File: src/rtl/keypad_entry_if.sv
// keypad_entry_if: encoder/control inputs and BCD entry outputs of the keypad entry block.
interface keypad_entry_if;
   logic        enable;
   logic        clear;
   logic [3:0]  D;
   logic        no_key;
   logic [15:0] time_bcd;
   logic        key_pulse;
   logic [3:0]  key_digit;
   logic        nonzero;
   modport master (output enable, clear, D, no_key, input time_bcd, key_pulse, key_digit, nonzero);
   modport slave  (input enable, clear, D, no_key, output time_bcd, key_pulse, key_digit, nonzero);
endinterface

File: src/rtl/keypad_entry.sv
// keypad_entry: debounces encoder presses/releases and shifts one BCD digit per press into MM:SS.
module keypad_entry #(
   parameter int DEBOUNCE_CYCLES = 4
) (
   input logic           clk,
   input logic           reset,
   keypad_entry_if.slave kp
);
   typedef enum logic [1:0] {IDLE, PRESS_WAIT, HELD, RELEASE_WAIT} state_t;
   localparam logic [15:0] last_cnt = 16'(DEBOUNCE_CYCLES - 1);
   localparam bit single = (DEBOUNCE_CYCLES == 1);
   state_t      state_q, state_d;
   logic [15:0] cnt_q, cnt_d;
   logic [3:0]  cand_q, cand_d;
   logic [15:0] time_q, time_d;
   logic        pulse_q, pulse_d;
   logic [3:0]  digit_q, digit_d;
   logic        nonzero_q, nonzero_d;
   logic        acc;
   logic [3:0]  acc_digit;
   always_ff @(posedge clk) begin
      if (reset) begin
         state_q   <= IDLE;
         cnt_q     <= '0;
         cand_q    <= '0;
         time_q    <= '0;
         pulse_q   <= 1'b0;
         digit_q   <= '0;
         nonzero_q <= 1'b0;
      end else begin
         state_q   <= state_d;
         cnt_q     <= cnt_d;
         cand_q    <= cand_d;
         time_q    <= time_d;
         pulse_q   <= pulse_d;
         digit_q   <= digit_d;
         nonzero_q <= nonzero_d;
      end
   end
   always_comb begin
      state_d   = state_q;
      cnt_d     = cnt_q;
      cand_d    = cand_q;
      acc       = 1'b0;
      acc_digit = cand_q;
      case (state_q)
         IDLE:
            if (!kp.no_key && kp.enable) begin
               cand_d    = kp.D;
               acc       = single;
               acc_digit = kp.D;
               state_d   = single ? HELD : PRESS_WAIT;
               cnt_d     = single ? 16'd0 : 16'd1;
            end
         PRESS_WAIT:
            if (kp.no_key || kp.D != cand_q || !kp.enable) begin
               state_d = IDLE;
               cnt_d   = '0;
            end else if (cnt_q == last_cnt) begin
               state_d = HELD;
               cnt_d   = '0;
               acc     = 1'b1;
            end else
               cnt_d = cnt_q + 16'd1;
         HELD:
            if (kp.no_key) begin
               state_d = single ? IDLE : RELEASE_WAIT;
               cnt_d   = single ? 16'd0 : 16'd1;
            end
         default:
            if (!kp.no_key) begin
               state_d = HELD;
               cnt_d   = '0;
            end else if (cnt_q == last_cnt) begin
               state_d = IDLE;
               cnt_d   = '0;
            end else
               cnt_d = cnt_q + 16'd1;
      endcase
      // clear beats a coincident accept: no shift and no strobe
      pulse_d   = acc && acc_digit <= 4'd9 && !kp.clear;
      time_d    = kp.clear ? 16'd0 : pulse_d ? {time_q[11:0], acc_digit} : time_q;
      digit_d   = pulse_d ? acc_digit : digit_q;
      nonzero_d = time_d != 16'd0;
   end
   assign kp.time_bcd  = time_q;
   assign kp.key_pulse = pulse_q;
   assign kp.key_digit = digit_q;
   assign kp.nonzero   = nonzero_q;
endmodule
File: src/flat_wrapper.sv
// flat-port wrapper written by rule: the top's interface ports become plain ports
module keypad_entry_flat 
#(
   parameter int DEBOUNCE_CYCLES = 4
)
  (clk, reset, kp_enable, kp_clear, kp_D, kp_no_key, kp_time_bcd, kp_key_pulse, kp_key_digit, kp_nonzero);
  keypad_entry_if kp_i ();
  input logic clk;
  input logic reset;
  input wire logic [$bits(kp_i.enable)-1:0] kp_enable;
  input wire logic [$bits(kp_i.clear)-1:0] kp_clear;
  input wire logic [$bits(kp_i.D)-1:0] kp_D;
  input wire logic [$bits(kp_i.no_key)-1:0] kp_no_key;
  output wire logic [$bits(kp_i.time_bcd)-1:0] kp_time_bcd;
  output wire logic [$bits(kp_i.key_pulse)-1:0] kp_key_pulse;
  output wire logic [$bits(kp_i.key_digit)-1:0] kp_key_digit;
  output wire logic [$bits(kp_i.nonzero)-1:0] kp_nonzero;
  assign kp_i.enable = kp_enable;
  assign kp_i.clear = kp_clear;
  assign kp_i.D = kp_D;
  assign kp_i.no_key = kp_no_key;
  assign kp_time_bcd = kp_i.time_bcd;
  assign kp_key_pulse = kp_i.key_pulse;
  assign kp_key_digit = kp_i.key_digit;
  assign kp_nonzero = kp_i.nonzero;
  keypad_entry #(.DEBOUNCE_CYCLES(DEBOUNCE_CYCLES)) u_core (.clk(clk), .reset(reset), .kp(kp_i));
endmodule
File: config.mk
export PLATFORM = asap7
export DESIGN_NAME = keypad_entry_flat
export DESIGN_NICKNAME = d
export VERILOG_FILES = /design/src/rtl/keypad_entry_if.sv /design/src/rtl/keypad_entry.sv /design/src/flat_wrapper.sv
export SDC_FILE = /design/constraint.sdc
export NUM_CORES = 1
export LEC_CHECK = 0
export BUFFER_PORTS_ARGS = -buffer_cell BUFx3_ASAP7_75t_R
export CAP_MARGIN = 0
export CORE_MARGIN = 3
export CORE_UTILIZATION = 45
export CORNER = WC
export DETAILED_ROUTE_END_ITERATION = 16
export GPL_TIMING_DRIVEN = 0
export PLACE_DENSITY = 0.76
export SYNTH_ARGS = -nofsm -noshare
export SYNTH_HDL_FRONTEND = slang
export SYNTH_SLANG_ARGS = --single-unit
File: constraint.sdc
# times in ps, capacitances in fF
create_clock -name clk -period 580 [get_ports clk]
set_clock_uncertainty 5 [all_clocks]
set_input_delay 87 -clock clk [delete_from_list [all_inputs] [get_ports clk]]
set_output_delay 87 -clock clk [all_outputs]
set_load 1 [all_outputs]
**Yosys cells after proc, flatten, opt, wreduce, memory -nomap -nowiden**

Index checks and enable logic that the tools add are counted.

- Output and inout bits: 22
- Register bits: 44
- Logic and storage cells: 49
- Bits of input ports: 9

- Equal/unequal tests: 8
- Reductions and logical operators: 12
- Mux-type cells: 20
- Add/subtract/negate cells: 1
- Magnitude comparators: 1

Operators with widths:

| operator | number |
|---|---|
| 2-to-1 mux 16 bit | 7 |
| one-hot mux 16 bit (3 select lines) | 1 |
| adder 16 x 1 -> 16 bit (second input constant) | 1 |
| == test 16 x 2 -> 1 bit (second input constant) | 1 |
| nonzero test 16 bit | 1 |
| 2-to-1 mux 2 bit | 6 |
| 2-to-1 mux 4 bit | 2 |
| one-hot mux 2 bit (3 select lines) | 1 |
| inequality test 5 x 1 -> 1 bit (second input constant) | 1 |
| less-or-equal comparator 4 bit (second input constant) | 1 |
| inequality test 4 bit | 1 |
| AND reduction 4 bit | 1 |
| logical AND 1 bit | 3 |
| zero test 1 bit | 3 |
| 2-to-1 mux 1 bit | 3 |
| inequality test 3 x 1 -> 1 bit (second input constant) | 1 |
| == test 2 x 1 -> 1 bit (second input constant) | 1 |
| == test 2 bit (second input constant) | 1 |
| zero test 2 bit | 1 |
| logical OR 1 bit | 2 |
| inequality test 2 x 1 -> 1 bit (second input constant) | 1 |
| inequality test 2 bit (second input constant) | 1 |
| AND reduction 2 bit | 1 |

**Depth between registers and ports, before layout**

Gate-level depths: netlist of run 1.

- Depth after elaboration: 10
- Gate-level depth with buffers: 9
- Mapped depth without buffers: 7

**Least setup slack after synthesis of run 1**

OpenSTA, ideal clock, no wires.

- Kind: register to register
- Start: reg u_core.state_q[1]
- End: reg u_core.cnt_q[15]
- Arrival time: 464.9 ps
- Cell stages (with the launch flop): 9
- Clock period less this slack: 498.1 ps
- Setup slack: 81.9 ps
- Buffers on the path: 1
- Required time: 546.9 ps
- Cells stage by stage: DFFHQNx1 > BUFx4f > NAND2x1 > OR2x2 > AO21x1 > OR4x1 > OR5x1 > XOR2x2 > AND2x2

- Longest elaborated chain between the ends: 3
- Elaborated cells between the ends (all ways): 7
- Classes of those cells: eq/ne: 4; mux: 1; reduce/logical: 2

Ends and longest elaborated chain:

| what | RTL line | text |
|---|---|---|
| start: declaration | keypad_entry.sv:12 | `state_t state_q, state_d;` |
| start signal: assignment | keypad_entry.sv:31 | `state_q <= state_d;` |
| == test 2 bit / zero test 2 bit (equally long branches) | keypad_entry.sv:46 | `case (state_q)` |
| inequality test 2 bit (no line) / inequality test 2 x 1 -> 1 bit (equally long branches) | -- |  |
| AND reduction 2 bit (no line) | -- |  |
| end signal: assignment | keypad_entry.sv:32 | `cnt_q <= cnt_d;` |
| end: declaration | keypad_entry.sv:13 | `logic [15:0] cnt_q, cnt_d;` |

Several ways; a longest one is shown, not always the timed one.
A chain may end at the register's enable or synchronous reset.

**Final worst setup path of run 1**

- Start: reg u_core.cnt_q[0]
- End: reg u_core.cnt_q[15]

- Longest elaborated chain between the ends: 4
- Elaborated cells between the ends (all ways): 6
- Classes of those cells: add/sub: 1; eq/ne: 1; mux: 4

Ends and longest elaborated chain:

| what | RTL line |
|---|---|
| adder 16 x 1 -> 16 bit / == test 16 x 2 -> 1 bit (equally long branches) | -- |
| 2-to-1 mux 16 bit (*) | keypad_entry.sv:59, keypad_entry.sv:74 |
| 2-to-1 mux 16 bit (on tied branches) | keypad_entry.sv:71, keypad_entry.sv:56 |
| one-hot mux 16 bit (3 select lines) (*) | keypad_entry.sv:46 |

Every way passes the cells marked *; elsewhere a longest branch is shown, timed or not.

==> results of run 1 <==
synth_stat cells (all sizes together):
| cell type | count | share of area (%) |
|---|---|---|
| AO21 | 9 | 2.4 |
| OR3 | 9 | 2.4 |
| OR4 | 4 | 1.2 |
| DFFHQN | 44 | 39 |
| OAI21 | 5 | 1.8 |
| OA22 | 1 | 0.44 |
| INV | 34 | 4.5 |
| AND2 | 25 | 6.7 |
| AND5 | 6 | 2.7 |
| OA211 | 3 | 1.1 |
| OAI22 | 13 | 5.8 |
| AOI21 | 9 | 3.2 |
| NAND3 | 2 | 0.98 |
| OA21 | 10 | 3.1 |
| AND4 | 8 | 2.5 |
| XOR2 | 10 | 4.9 |
| OA31 | 1 | 0.67 |
| NAND2 | 15 | 4.0 |
| BUF | 10 | 2.6 |
| OR2 | 6 | 1.6 |
| AOI211 | 1 | 0.53 |
| NOR2 | 13 | 3.5 |
| AND3 | 12 | 3.2 |
| OR5 | 3 | 1.1 |
cell families after synthesis:
family,Yosys count,share of synthesized area (%)
AO/OA/AOI/OAI,52,19.0
AND/OR/NAND/NOR,103,29.8
XOR/XNOR,10,4.89
flip-flops,44,39.1
buffers and inverters,44,7.16
flip-flops by register name, indices dropped and copies added, names as in the netlist:
register and count:
u_core.kp.time_bcd 16, u_core.cand_q 4, u_core.kp.key_pulse 1, u_core.kp.key_digit 4, u_core.cnt_q 16, u_core.state_q 2, u_core.kp.nonzero 1
report_power, final:
part / switching, W / internal (W)
logic: 0.00000702 / 0.00000551
registers: 0.00000104 / 0.0000713
clock network: 0.0000212 / 0.0000119
routing by layer:
layer  up-vias  wire (µm)
M1         931          -
M2        1226        269
M3          91        290
M4          18         34
M5           0         25
M6           0          0
M7           -          0
final cells by class:
type	count	area [µm²]
buffer	10	0.860
clock buffer	8	0.627
fill	369	31.0
inverter	34	1.49
multi-input combinational	165	17.6
sequential	44	12.8
tap	60	1.75
timing repair buffer	29	2.54
metrics by stage:
stage          std cells  utilization, %  power [W]  worst slack, ps  hold slack [ps]
6_report             350            54.9   0.000119             48.5             20.2
5_1_grt              350            54.9   0.000122             35.0             14.7
4_1_cts              350            54.9   0.000119             49.0             19.1
3_5_place_dp         342            54.0  0.0000884             41.7             97.0
3_3_place_gp         342            54.0  0.0000883             45.1             97.4
2_1_floorplan        253               -  0.0000857             81.9             92.8
worst max path at each step:
stage                            startpoint          endpoint  slack, ps  depth (start not counted)
final                       u_core.cnt_q[0]  u_core.cnt_q[15]         49                          6
after global routing      u_core.state_q[1]  u_core.cnt_q[15]         35                          8
after CTS                   u_core.cnt_q[0]  u_core.cnt_q[15]         49                          6
after detailed placement          kp_no_key  u_core.cnt_q[15]         42                          8
after global placement            kp_no_key  u_core.cnt_q[15]         45                          8
after floorplan           u_core.state_q[1]  u_core.cnt_q[15]         82                          8
cell usage in the layout, fill, tap and decap left out:
cell type	instances
AO21x1_ASAP7_75t_R	9
NAND2x1_ASAP7_75t_R	15
AND5x1_ASAP7_75t_R	5
AND5x2_ASAP7_75t_R	1
BUFx4f_ASAP7_75t_R	2
INVx1_ASAP7_75t_R	34
BUFx6f_ASAP7_75t_R	1
BUFx2_ASAP7_75t_R	14
OA31x2_ASAP7_75t_R	1
XOR2x2_ASAP7_75t_R	10
OAI21x1_ASAP7_75t_R	5
AND3x1_ASAP7_75t_R	12
AOI21x1_ASAP7_75t_R	9
OR5x1_ASAP7_75t_R	3
DFFHQNx1_ASAP7_75t_R	44
OAI22x1_ASAP7_75t_R	13
OR2x2_ASAP7_75t_R	6
AND4x1_ASAP7_75t_R	7
OR4x1_ASAP7_75t_R	4
OA211x2_ASAP7_75t_R	3
OA22x2_ASAP7_75t_R	1
AOI211x1_ASAP7_75t_R	1
AND2x2_ASAP7_75t_R	25
BUFx3_ASAP7_75t_R	30
NAND3x1_ASAP7_75t_R	2
OA21x2_ASAP7_75t_R	10
OR3x1_ASAP7_75t_R	9
NOR2x1_ASAP7_75t_R	13
AND4x2_ASAP7_75t_R	1
worst reg2reg max path, stage by stage (launching register included):
cell and delay [ps]:
DFFHQNx1_ASAP7_75t_R 117, OR4x1_ASAP7_75t_R 72, AO21x1_ASAP7_75t_R 59, OR4x1_ASAP7_75t_R 89
OR5x1_ASAP7_75t_R 87, XOR2x2_ASAP7_75t_R 55, AND2x2_ASAP7_75t_R 28
==> results.yml, run 1 <==
clock_network:
  cts_sinks: 44
  cts.clk_slew.worst_paths_ps: 61
  postCtsResizedCells: 0
  post_cts.repair.setup_buffers: 0
  clock_latency_ps: 83
  ctsHtreeMaxLevel: 2
  cts_hold_buf: 0
  cts_tree: "built"
  cts.root.buffer_cell: "BUFx2_ASAP7_75t_R"
  cts-buffers-inserted: 5
  cts-root-to-sink-buffers: 2
setup_path:
  timing.critical_path.cells: "OR4x1 -> AO21x1 -> OR4x1 -> OR5x1 -> XOR2x2 -> AND2x2"
  cell_with_the_largest_stage_delay_on_the_worst_path: "DFFHQNx1_ASAP7_75t_R"
  crit_path_start_kind: "register"
  worstPathBufferInverterCount: 0
  crit_family: "simple AND/OR/NAND/NOR gates"
  r2r_start: "u_core.cnt_q[0]"
  setup.reg_to_reg.worst_slack_ps: 49
  critPathArrivalTime_ps: 587
  cell_seen_most_often_among_critical_path_stages: "OR4x1_ASAP7_75t_R"
  worstRegToRegCells: 6
  critPathKind: "register to register"
  regToRegEndpoint: "u_core.cnt_q[15]"
  worst_ep_required_time_ps: 635
  critPathCaptureType: "register"
  worstPathMaxFanout: 6
  critical_path.max_stage_delay_ps: 117
place:
  placement_stage_cell_area_um2: 37.1
  gp_routability_congestion: 0.550
  io_buffer_count: 29
  hpwl_um: 490
synthesis:
  yosys_register_bits: 44
  postSynthNetCount: 262
  syn-instance-count: 253
  ys_types: 29
  syn_area_per_cell_um2: 0.130
  ys.warnings.count: 1
  synth_area_um2: 32.8
  seq_area_frac_synth_pct: 39.1
sta:
  timing.final.hold_violations: 0
  fin_tns_setup_ps: 0
  slew_viol_final: 0
  tightestPinTransition_ps: 103
  clock.fmax_ghz: 1.88
  final.period_utilization_pct: 91.6
  setup_violations: 0
  final_period_minus_worst_setup_slack_ps: 531
  rsz_0062_raised_after_global_routing: "no"
  timing.slew.headroom_pct: 67.7
route:
  post_drt_wl_per_cell_um: 1.77
  detailed_route_wl_um: 619
  drtPass1Iterations: 4
  drt_first_iter_violations: 65
  post-route-drc-count: 0
  routed_via_density: 6.47
  via_count: 2266
  postRouteAntennaNets: 0
finish:
  post-route-cell-area_um2: 37.7
  post_route_cells_drive_above_1_share_pct: 36.2
  p_r_area_growth_vs_syn_pct: 15.0
  n_antenna_cell: 0
  nets: 298
worst_hold_path:
  worstHoldPathCells: 2
  hold_worst_path_end: "u_core.cnt_q[12]"
  hold_path.class: "primary input to register"
  hold_start: "reset"
power:
  power.density_nw_per_um2: 3140
  p_leak_nw: 541
  vdd_ir_drop_max_mv: 1.01
die:
  die-area_um2: 211
  design.portCount: 31
  die_w_um: 14.5
  initial_utilization_pct: 47.7
  fp-row-count: 30
  chipHeight_um: 14.5
  core_um2: 68.7
flow_run:
  drv.max_cap_violation_count: 0
global_route:
  grt_overflow: 0
  grt_util_m3_pct: 6.51
  grt_max_degree: 13
  grtUsagem4_pct: 1.25
  global_route_usage_over_all_layers_pct: 3.53
  most_utilized_layer_in_the_global_route_result: "M2"
  grt_pass1_vias: 2021
  grt_util_m2_pct: 8.15
  grt_pass1_wl_um: 975
outcome:
  status: "finished, final reports clean"
No activity file was read; power rests on OpenSTA's default activity.
==> inputs of run 2 (changes only) <==
==> constraint.sdc (replaced) <==
# times in ps, capacitances in fF
create_clock -name clk -period 580 [get_ports clk]
set_clock_uncertainty 5 [all_clocks]
set_input_delay 58 -clock clk [delete_from_list [all_inputs] [get_ports clk]]
set_output_delay 58 -clock clk [all_outputs]
set_load 1 [all_outputs]
==> results.yml, run 2 (same netlist as run 1, synthesis figures left out) <==
sta:
  hold_slack_ps: 15.2
  fin_tns_setup_ps: 0
  timing.slew.headroom_pct: 68.1
  timing.final.hold_violations: 0
  clock.fmax_ghz: 1.88
  final_period_minus_worst_setup_slack_ps: 532
  slew_viol_final: 0
  rsz_0062_raised_after_global_routing: "no"
  final.period_utilization_pct: 91.7
  tightestPinTransition_ps: 102
  setup_violations: 0
global_route:
  grt_pass1_wl_um: 976
  grt_pass1_vias: 2027
  grt_max_degree: 13
  grt_overflow: 0
  global_route_usage_over_all_layers_pct: 3.53
setup_path:
  worstPathMaxFanout: 6
  worstRegToRegCells: 6
  worst_ep_required_time_ps: 635
  crit_path_start_kind: "register"
  critPathKind: "register to register"
  r2r_start: "u_core.cnt_q[0]"
  cell_seen_most_often_among_critical_path_stages: "OR4x1_ASAP7_75t_R"
  critPathArrivalTime_ps: 587
  timing.critical_path.cells: "OR4x1 -> AO21x1 -> OR4x1 -> OR5x1 -> XOR2x2 -> AND2x2"
  setup.reg_to_reg.worst_slack_ps: 48
  cell_with_the_largest_stage_delay_on_the_worst_path: "DFFHQNx1_ASAP7_75t_R"
  critical_path.max_stage_delay_ps: 117
  critPathCaptureType: "register"
  regToRegEndpoint: "u_core.cnt_q[15]"
power:
  power.share.clock_pct: 27.9
  power_dissipated_by_switching_net_loads_w: 0.0000292
  share_of_power_burned_in_registers_pct: 61.1
  power.internal_w: 0.0000889
  netSwitchingFraction_pct: 24.6
  pwr-share-comb_pct: 11.1
  p_leak_nw: 543
  vdd_ir_drop_max_mv: 1.01
  design_power_w: 0.000119
  power.density_nw_per_um2: 3130
place:
  io_buffer_count: 29
  hpwl_um: 490
  placement_stage_cell_area_um2: 37.1
  gp_routability_congestion: 0.550
route:
  drtPass1Iterations: 4
  postRouteAntennaNets: 0
  routed_via_density: 6.44
  via_count: 2266
  max_layer_used: "M5"
  post-route-drc-count: 0
  post_drt_wl_per_cell_um: 1.76
  detailed_route_wl_um: 618
  detailroute.wirelength.m3_um: 291
  drt_first_iter_violations: 73
  route.layer.m2.wl_um: 271
  dr_wl_m4_um: 32
clock_network:
  cts-buffers-inserted: 5
  cts-root-to-sink-buffers: 2
  postCtsResizedCells: 0
  cts.root.buffer_cell: "BUFx2_ASAP7_75t_R"
  cts_sinks: 44
  cts.clk_slew.worst_paths_ps: 61
  clock_latency_ps: 82
  ctsHtreeMaxLevel: 2
  cts_tree: "built"
die:
  die_w_um: 14.5
  core_um2: 68.7
  die-area_um2: 211
  fp-row-count: 30
  chipHeight_um: 14.5
  initial_utilization_pct: 47.7
  design.portCount: 31
finish:
  post_route_cells_drive_above_1_share_pct: 36.6
  layout_commonest_cell: "DFFHQNx1_ASAP7_75t_R"
  most-common-layout-cells: "DFFHQNx1_ASAP7_75t_R (44), INVx1_ASAP7_75t_R (34), BUFx3_ASAP7_75t_R (30), AND2x2_ASAP7_75t_R (25), BUFx2_ASAP7_75t_R (16)"
  n_antenna_cell: 0
  post-route-cell-area_um2: 37.8
  nets: 300
  p_r_area_growth_vs_syn_pct: 15.4
  post-route-util_pct: 55.1
outcome:
  status: "finished, final reports clean"
flow_run:
  drv.max_cap_violation_count: 0
worst_hold_path:
  worstHoldPathCells: 3
  hold_worst_path_end: "u_core.cnt_q[12]"
  hold_start: "reset"
  hold_path.class: "primary input to register"
## run 2: changes by cell type in the layout (fill, tap and decap cells not counted), sizes merged
cell,before,now
BUF,47,49
## run 2: per-layer routing
| metal | vias to the layer above | global-route usage [%] |
|---|---|---|
| M5 | 0 | 1.17 |
| M4 | 20 | 1.21 |
| M6 | 0 | 0 |
| M1 | 935 | - |
| M3 | 88 | 6.55 |
| M7 | - | 0 |
| M2 | 1223 | 8.20 |
## run 2: worst max-delay path, delay by kind of cell, from the launching register on
kind,cells,cell delay [ps]
simple gates,4,274
flops,1,117
compound gates,1,59
xor+xnor,1,55
## run 2: stage by stage
| step | setup slack (ps) | std cells |
|---|---|---|
| after floorplan | 81.9 | 253 |
| after global placement | 60.6 | 342 |
| after detailed placement | 55.1 | 342 |
| after CTS | 49.0 | 352 |
| after global routing | 35.0 | 352 |
| final | 48.4 | 352 |
## run 2: cell type report
class	instances	area, µm²
Fill cell	368	30.8
Multi-Input combinational cell	165	17.6
Sequential cell	44	12.8
Timing Repair Buffer	31	2.68
Tap cell	60	1.75
Inverter	34	1.49
Buffer	10	0.860
Clock buffer	8	0.627
## run 2: worst max path at each step
| stage | startpoint | end | depth (start not counted) |
|---|---|---|---|
| floorplan | u_core.state_q[1] | u_core.cnt_q[15] | 8 |
| global placement | u_core.state_q[1] | u_core.cnt_q[15] | 8 |
| detailed placement | u_core.state_q[1] | u_core.cnt_q[15] | 8 |
| CTS | u_core.cnt_q[0] | u_core.cnt_q[15] | 6 |
| global route | u_core.state_q[1] | u_core.cnt_q[15] | 8 |
| finish | u_core.cnt_q[0] | u_core.cnt_q[15] | 6 |
## run 2: timing repair
item,4_1_cts,5_1_grt
hold buffers,2,0
setup buffers,0,0
hold endpoints to repair,3,0
## run 2: power by group through the flow
| stage | sequential (W) | clock (W) | combinational [W] |
|---|---|---|---|
| 5_1_grt | 0.0000726 | 0.0000362 | 0.0000137 |
| 2_1_floorplan | 0.0000754 | 0 | 0.0000104 |
| 4_1_cts | 0.0000724 | 0.0000337 | 0.0000132 |
| 3_5_place_dp | 0.0000755 | 0 | 0.0000129 |
| 3_3_place_gp | 0.0000755 | 0 | 0.0000128 |
| 6_report | 0.0000724 | 0.0000331 | 0.0000131 |
==> inputs of run 3 (changes only) <==
- CORE_UTILIZATION: 45 -> 58
- PLACE_DENSITY: 0.76 -> 0.91
==> results.yml, run 3 (same netlist as run 1, synthesis figures left out) <==
finish:
  post_route_cells_drive_above_1_share_pct: 36.6
  instances_no_fill: 344
  post-route-util_pct: 72.1
  nets: 300
  most-common-layout-cells: "DFFHQNx1_ASAP7_75t_R (44), INVx1_ASAP7_75t_R (34), BUFx3_ASAP7_75t_R (30), AND2x2_ASAP7_75t_R (25)"
  p_r_area_growth_vs_syn_pct: 15.0
  layout_commonest_cell: "DFFHQNx1_ASAP7_75t_R"
  n_antenna_cell: 0
die:
  fp-row-count: 26
  core_um2: 52.3
  chipHeight_um: 13.5
  die_w_um: 13.5
  initial_utilization_pct: 62.7
  design.portCount: 31
  die-area_um2: 183
global_route:
  grt_pass1_vias: 2159
  grt_util_m2_pct: 8.70
  most_utilized_layer_in_the_global_route_result: "M2"
  grt_pass1_wl_um: 975
  grtUsagem4_pct: 1.16
  grt_max_degree: 14
  grt_util_m3_pct: 8.07
  grt_overflow: 0
  global_route_usage_over_all_layers_pct: 4.03
power:
  power.share.clock_pct: 30.0
  power_dissipated_by_switching_net_loads_w: 0.0000302
  design_power_w: 0.000122
  power.density_nw_per_um2: 3240
  vdd_ir_drop_max_mv: 0.933
  pwr-share-comb_pct: 10.7
  power.internal_w: 0.0000915
  share_of_power_burned_in_registers_pct: 59.3
  netSwitchingFraction_pct: 24.7
  p_leak_nw: 545
sta:
  tightestPinTransition_ps: 102
  fin_tns_setup_ps: 0
  final.period_utilization_pct: 92.3
  setup_violations: 0
  clock.fmax_ghz: 1.87
  slew_viol_final: 0
  hold_slack_ps: 13.7
  timing.final.hold_violations: 0
  timing.slew.headroom_pct: 68.2
  rsz_0062_raised_after_global_routing: "no"
  final_period_minus_worst_setup_slack_ps: 535
clock_network:
  cts_tree: "built"
  cts-buffers-inserted: 5
  postCtsResizedCells: 0
  cts-root-to-sink-buffers: 2
  cts_sinks: 44
  ctsHtreeMaxLevel: 2
  post_cts.repair.setup_buffers: 0
  cts.root.buffer_cell: "BUFx2_ASAP7_75t_R"
  clock_latency_ps: 82
  cts.clk_slew.worst_paths_ps: 64
route:
  detailed_route_wl_um: 596
  dr_wl_m4_um: 43
  postRouteAntennaNets: 0
  post_drt_wl_per_cell_um: 1.73
  detailroute.wirelength.m3_um: 289
  route.layer.m2.wl_um: 234
  post-route-drc-count: 0
  drt_first_iter_violations: 70
  drtPass1Iterations: 3
  routed_via_density: 6.44
  via_count: 2216
setup_path:
  critPathArrivalTime_ps: 592
  crit_path_start_kind: "register"
  worstPathMaxFanout: 8
  critPathCaptureType: "register"
  cell_with_the_largest_stage_delay_on_the_worst_path: "OR4x1_ASAP7_75t_R"
  timing.critical_path.cells: "BUFx4f -> NAND2x1 -> OR2x2 -> AO21x1 -> OR4x1 -> OR5x1 -> XOR2x2 -> AND2x2"
  critical_path.max_stage_delay_ps: 90
  critPathKind: "register to register"
  worstRegToRegCells: 8
  worst_ep_required_time_ps: 637
outcome:
  status: "finished, final reports clean"
place:
  hpwl_um: 482
  io_buffer_count: 29
  placed_cells_incl_taps: 334
  gp_routability_congestion: 0.528
worst_hold_path:
  hold_path.class: "primary input to register"
  worstHoldPathCells: 3
flow_run:
  drv.max_cap_violation_count: 0
## run 3: layout make-up
class                      instances  area (µm²)
multi-input combinational        165        17.6
fill                             272        14.6
sequential                        44        12.8
timing repair buffer              31        2.68
tap                               52        1.52
inverter                          34        1.49
buffer                            10       0.860
clock buffer                       7       0.642
clock inverter                     1      0.0729
## run 3: what timing repair did
| action | CTS | global route |
|---|---|---|
| setup endpoints to repair | 0 | 0 |
| endpoints found under the hold margin | 2 | 1 |
| hold buffers | 1 | 1 |
## run 3: through the flow
step	worst slack (ps)	area [µm²]
floorplan	81.9	32.8
global placement	62.0	36.8
detailed placement	59.2	36.8
CTS	45.3	37.6
global route	28.2	37.7
finish	44.8	37.7
## run 3: path summary, 6_finish.rpt
check	start	endpoint	slack, ps
setup / recovery	u_core.state_q[1]	u_core.cnt_q[15]	45
hold reg to reg	u_core.kp.time_bcd[3]	u_core.kp.time_bcd[7]	92
hold / removal	reset	u_core.cnt_q[12]	14
setup reg to reg	u_core.state_q[1]	u_core.cnt_q[15]	45
## run 3: critical path, delay by kind of cell, from the launching register on
kind,cells,cell delay [ps]
AO/OA/AOI/OAI,1,55
buffers and inverters,1,38
XOR/XNOR,1,56
AND/OR/NAND/NOR,5,272
flip-flops,1,90
## run 3: routing by layer
layer	vias to the layer above	share of wire, %
M1	935	-
M6	0	0
M4	22	7.2
M5	0	4.9
M2	1167	39
M7	-	0
M3	92	48
## run 3: power groups by stage
stage               Combinational [W]  Sequential, W  Clock [W]
floorplan                   0.0000104      0.0000754          0
global placement            0.0000128      0.0000755          0
detailed placement          0.0000129      0.0000755          0
CTS                         0.0000130      0.0000724  0.0000371
global route                0.0000137      0.0000726  0.0000390
finish                      0.0000131      0.0000725  0.0000367
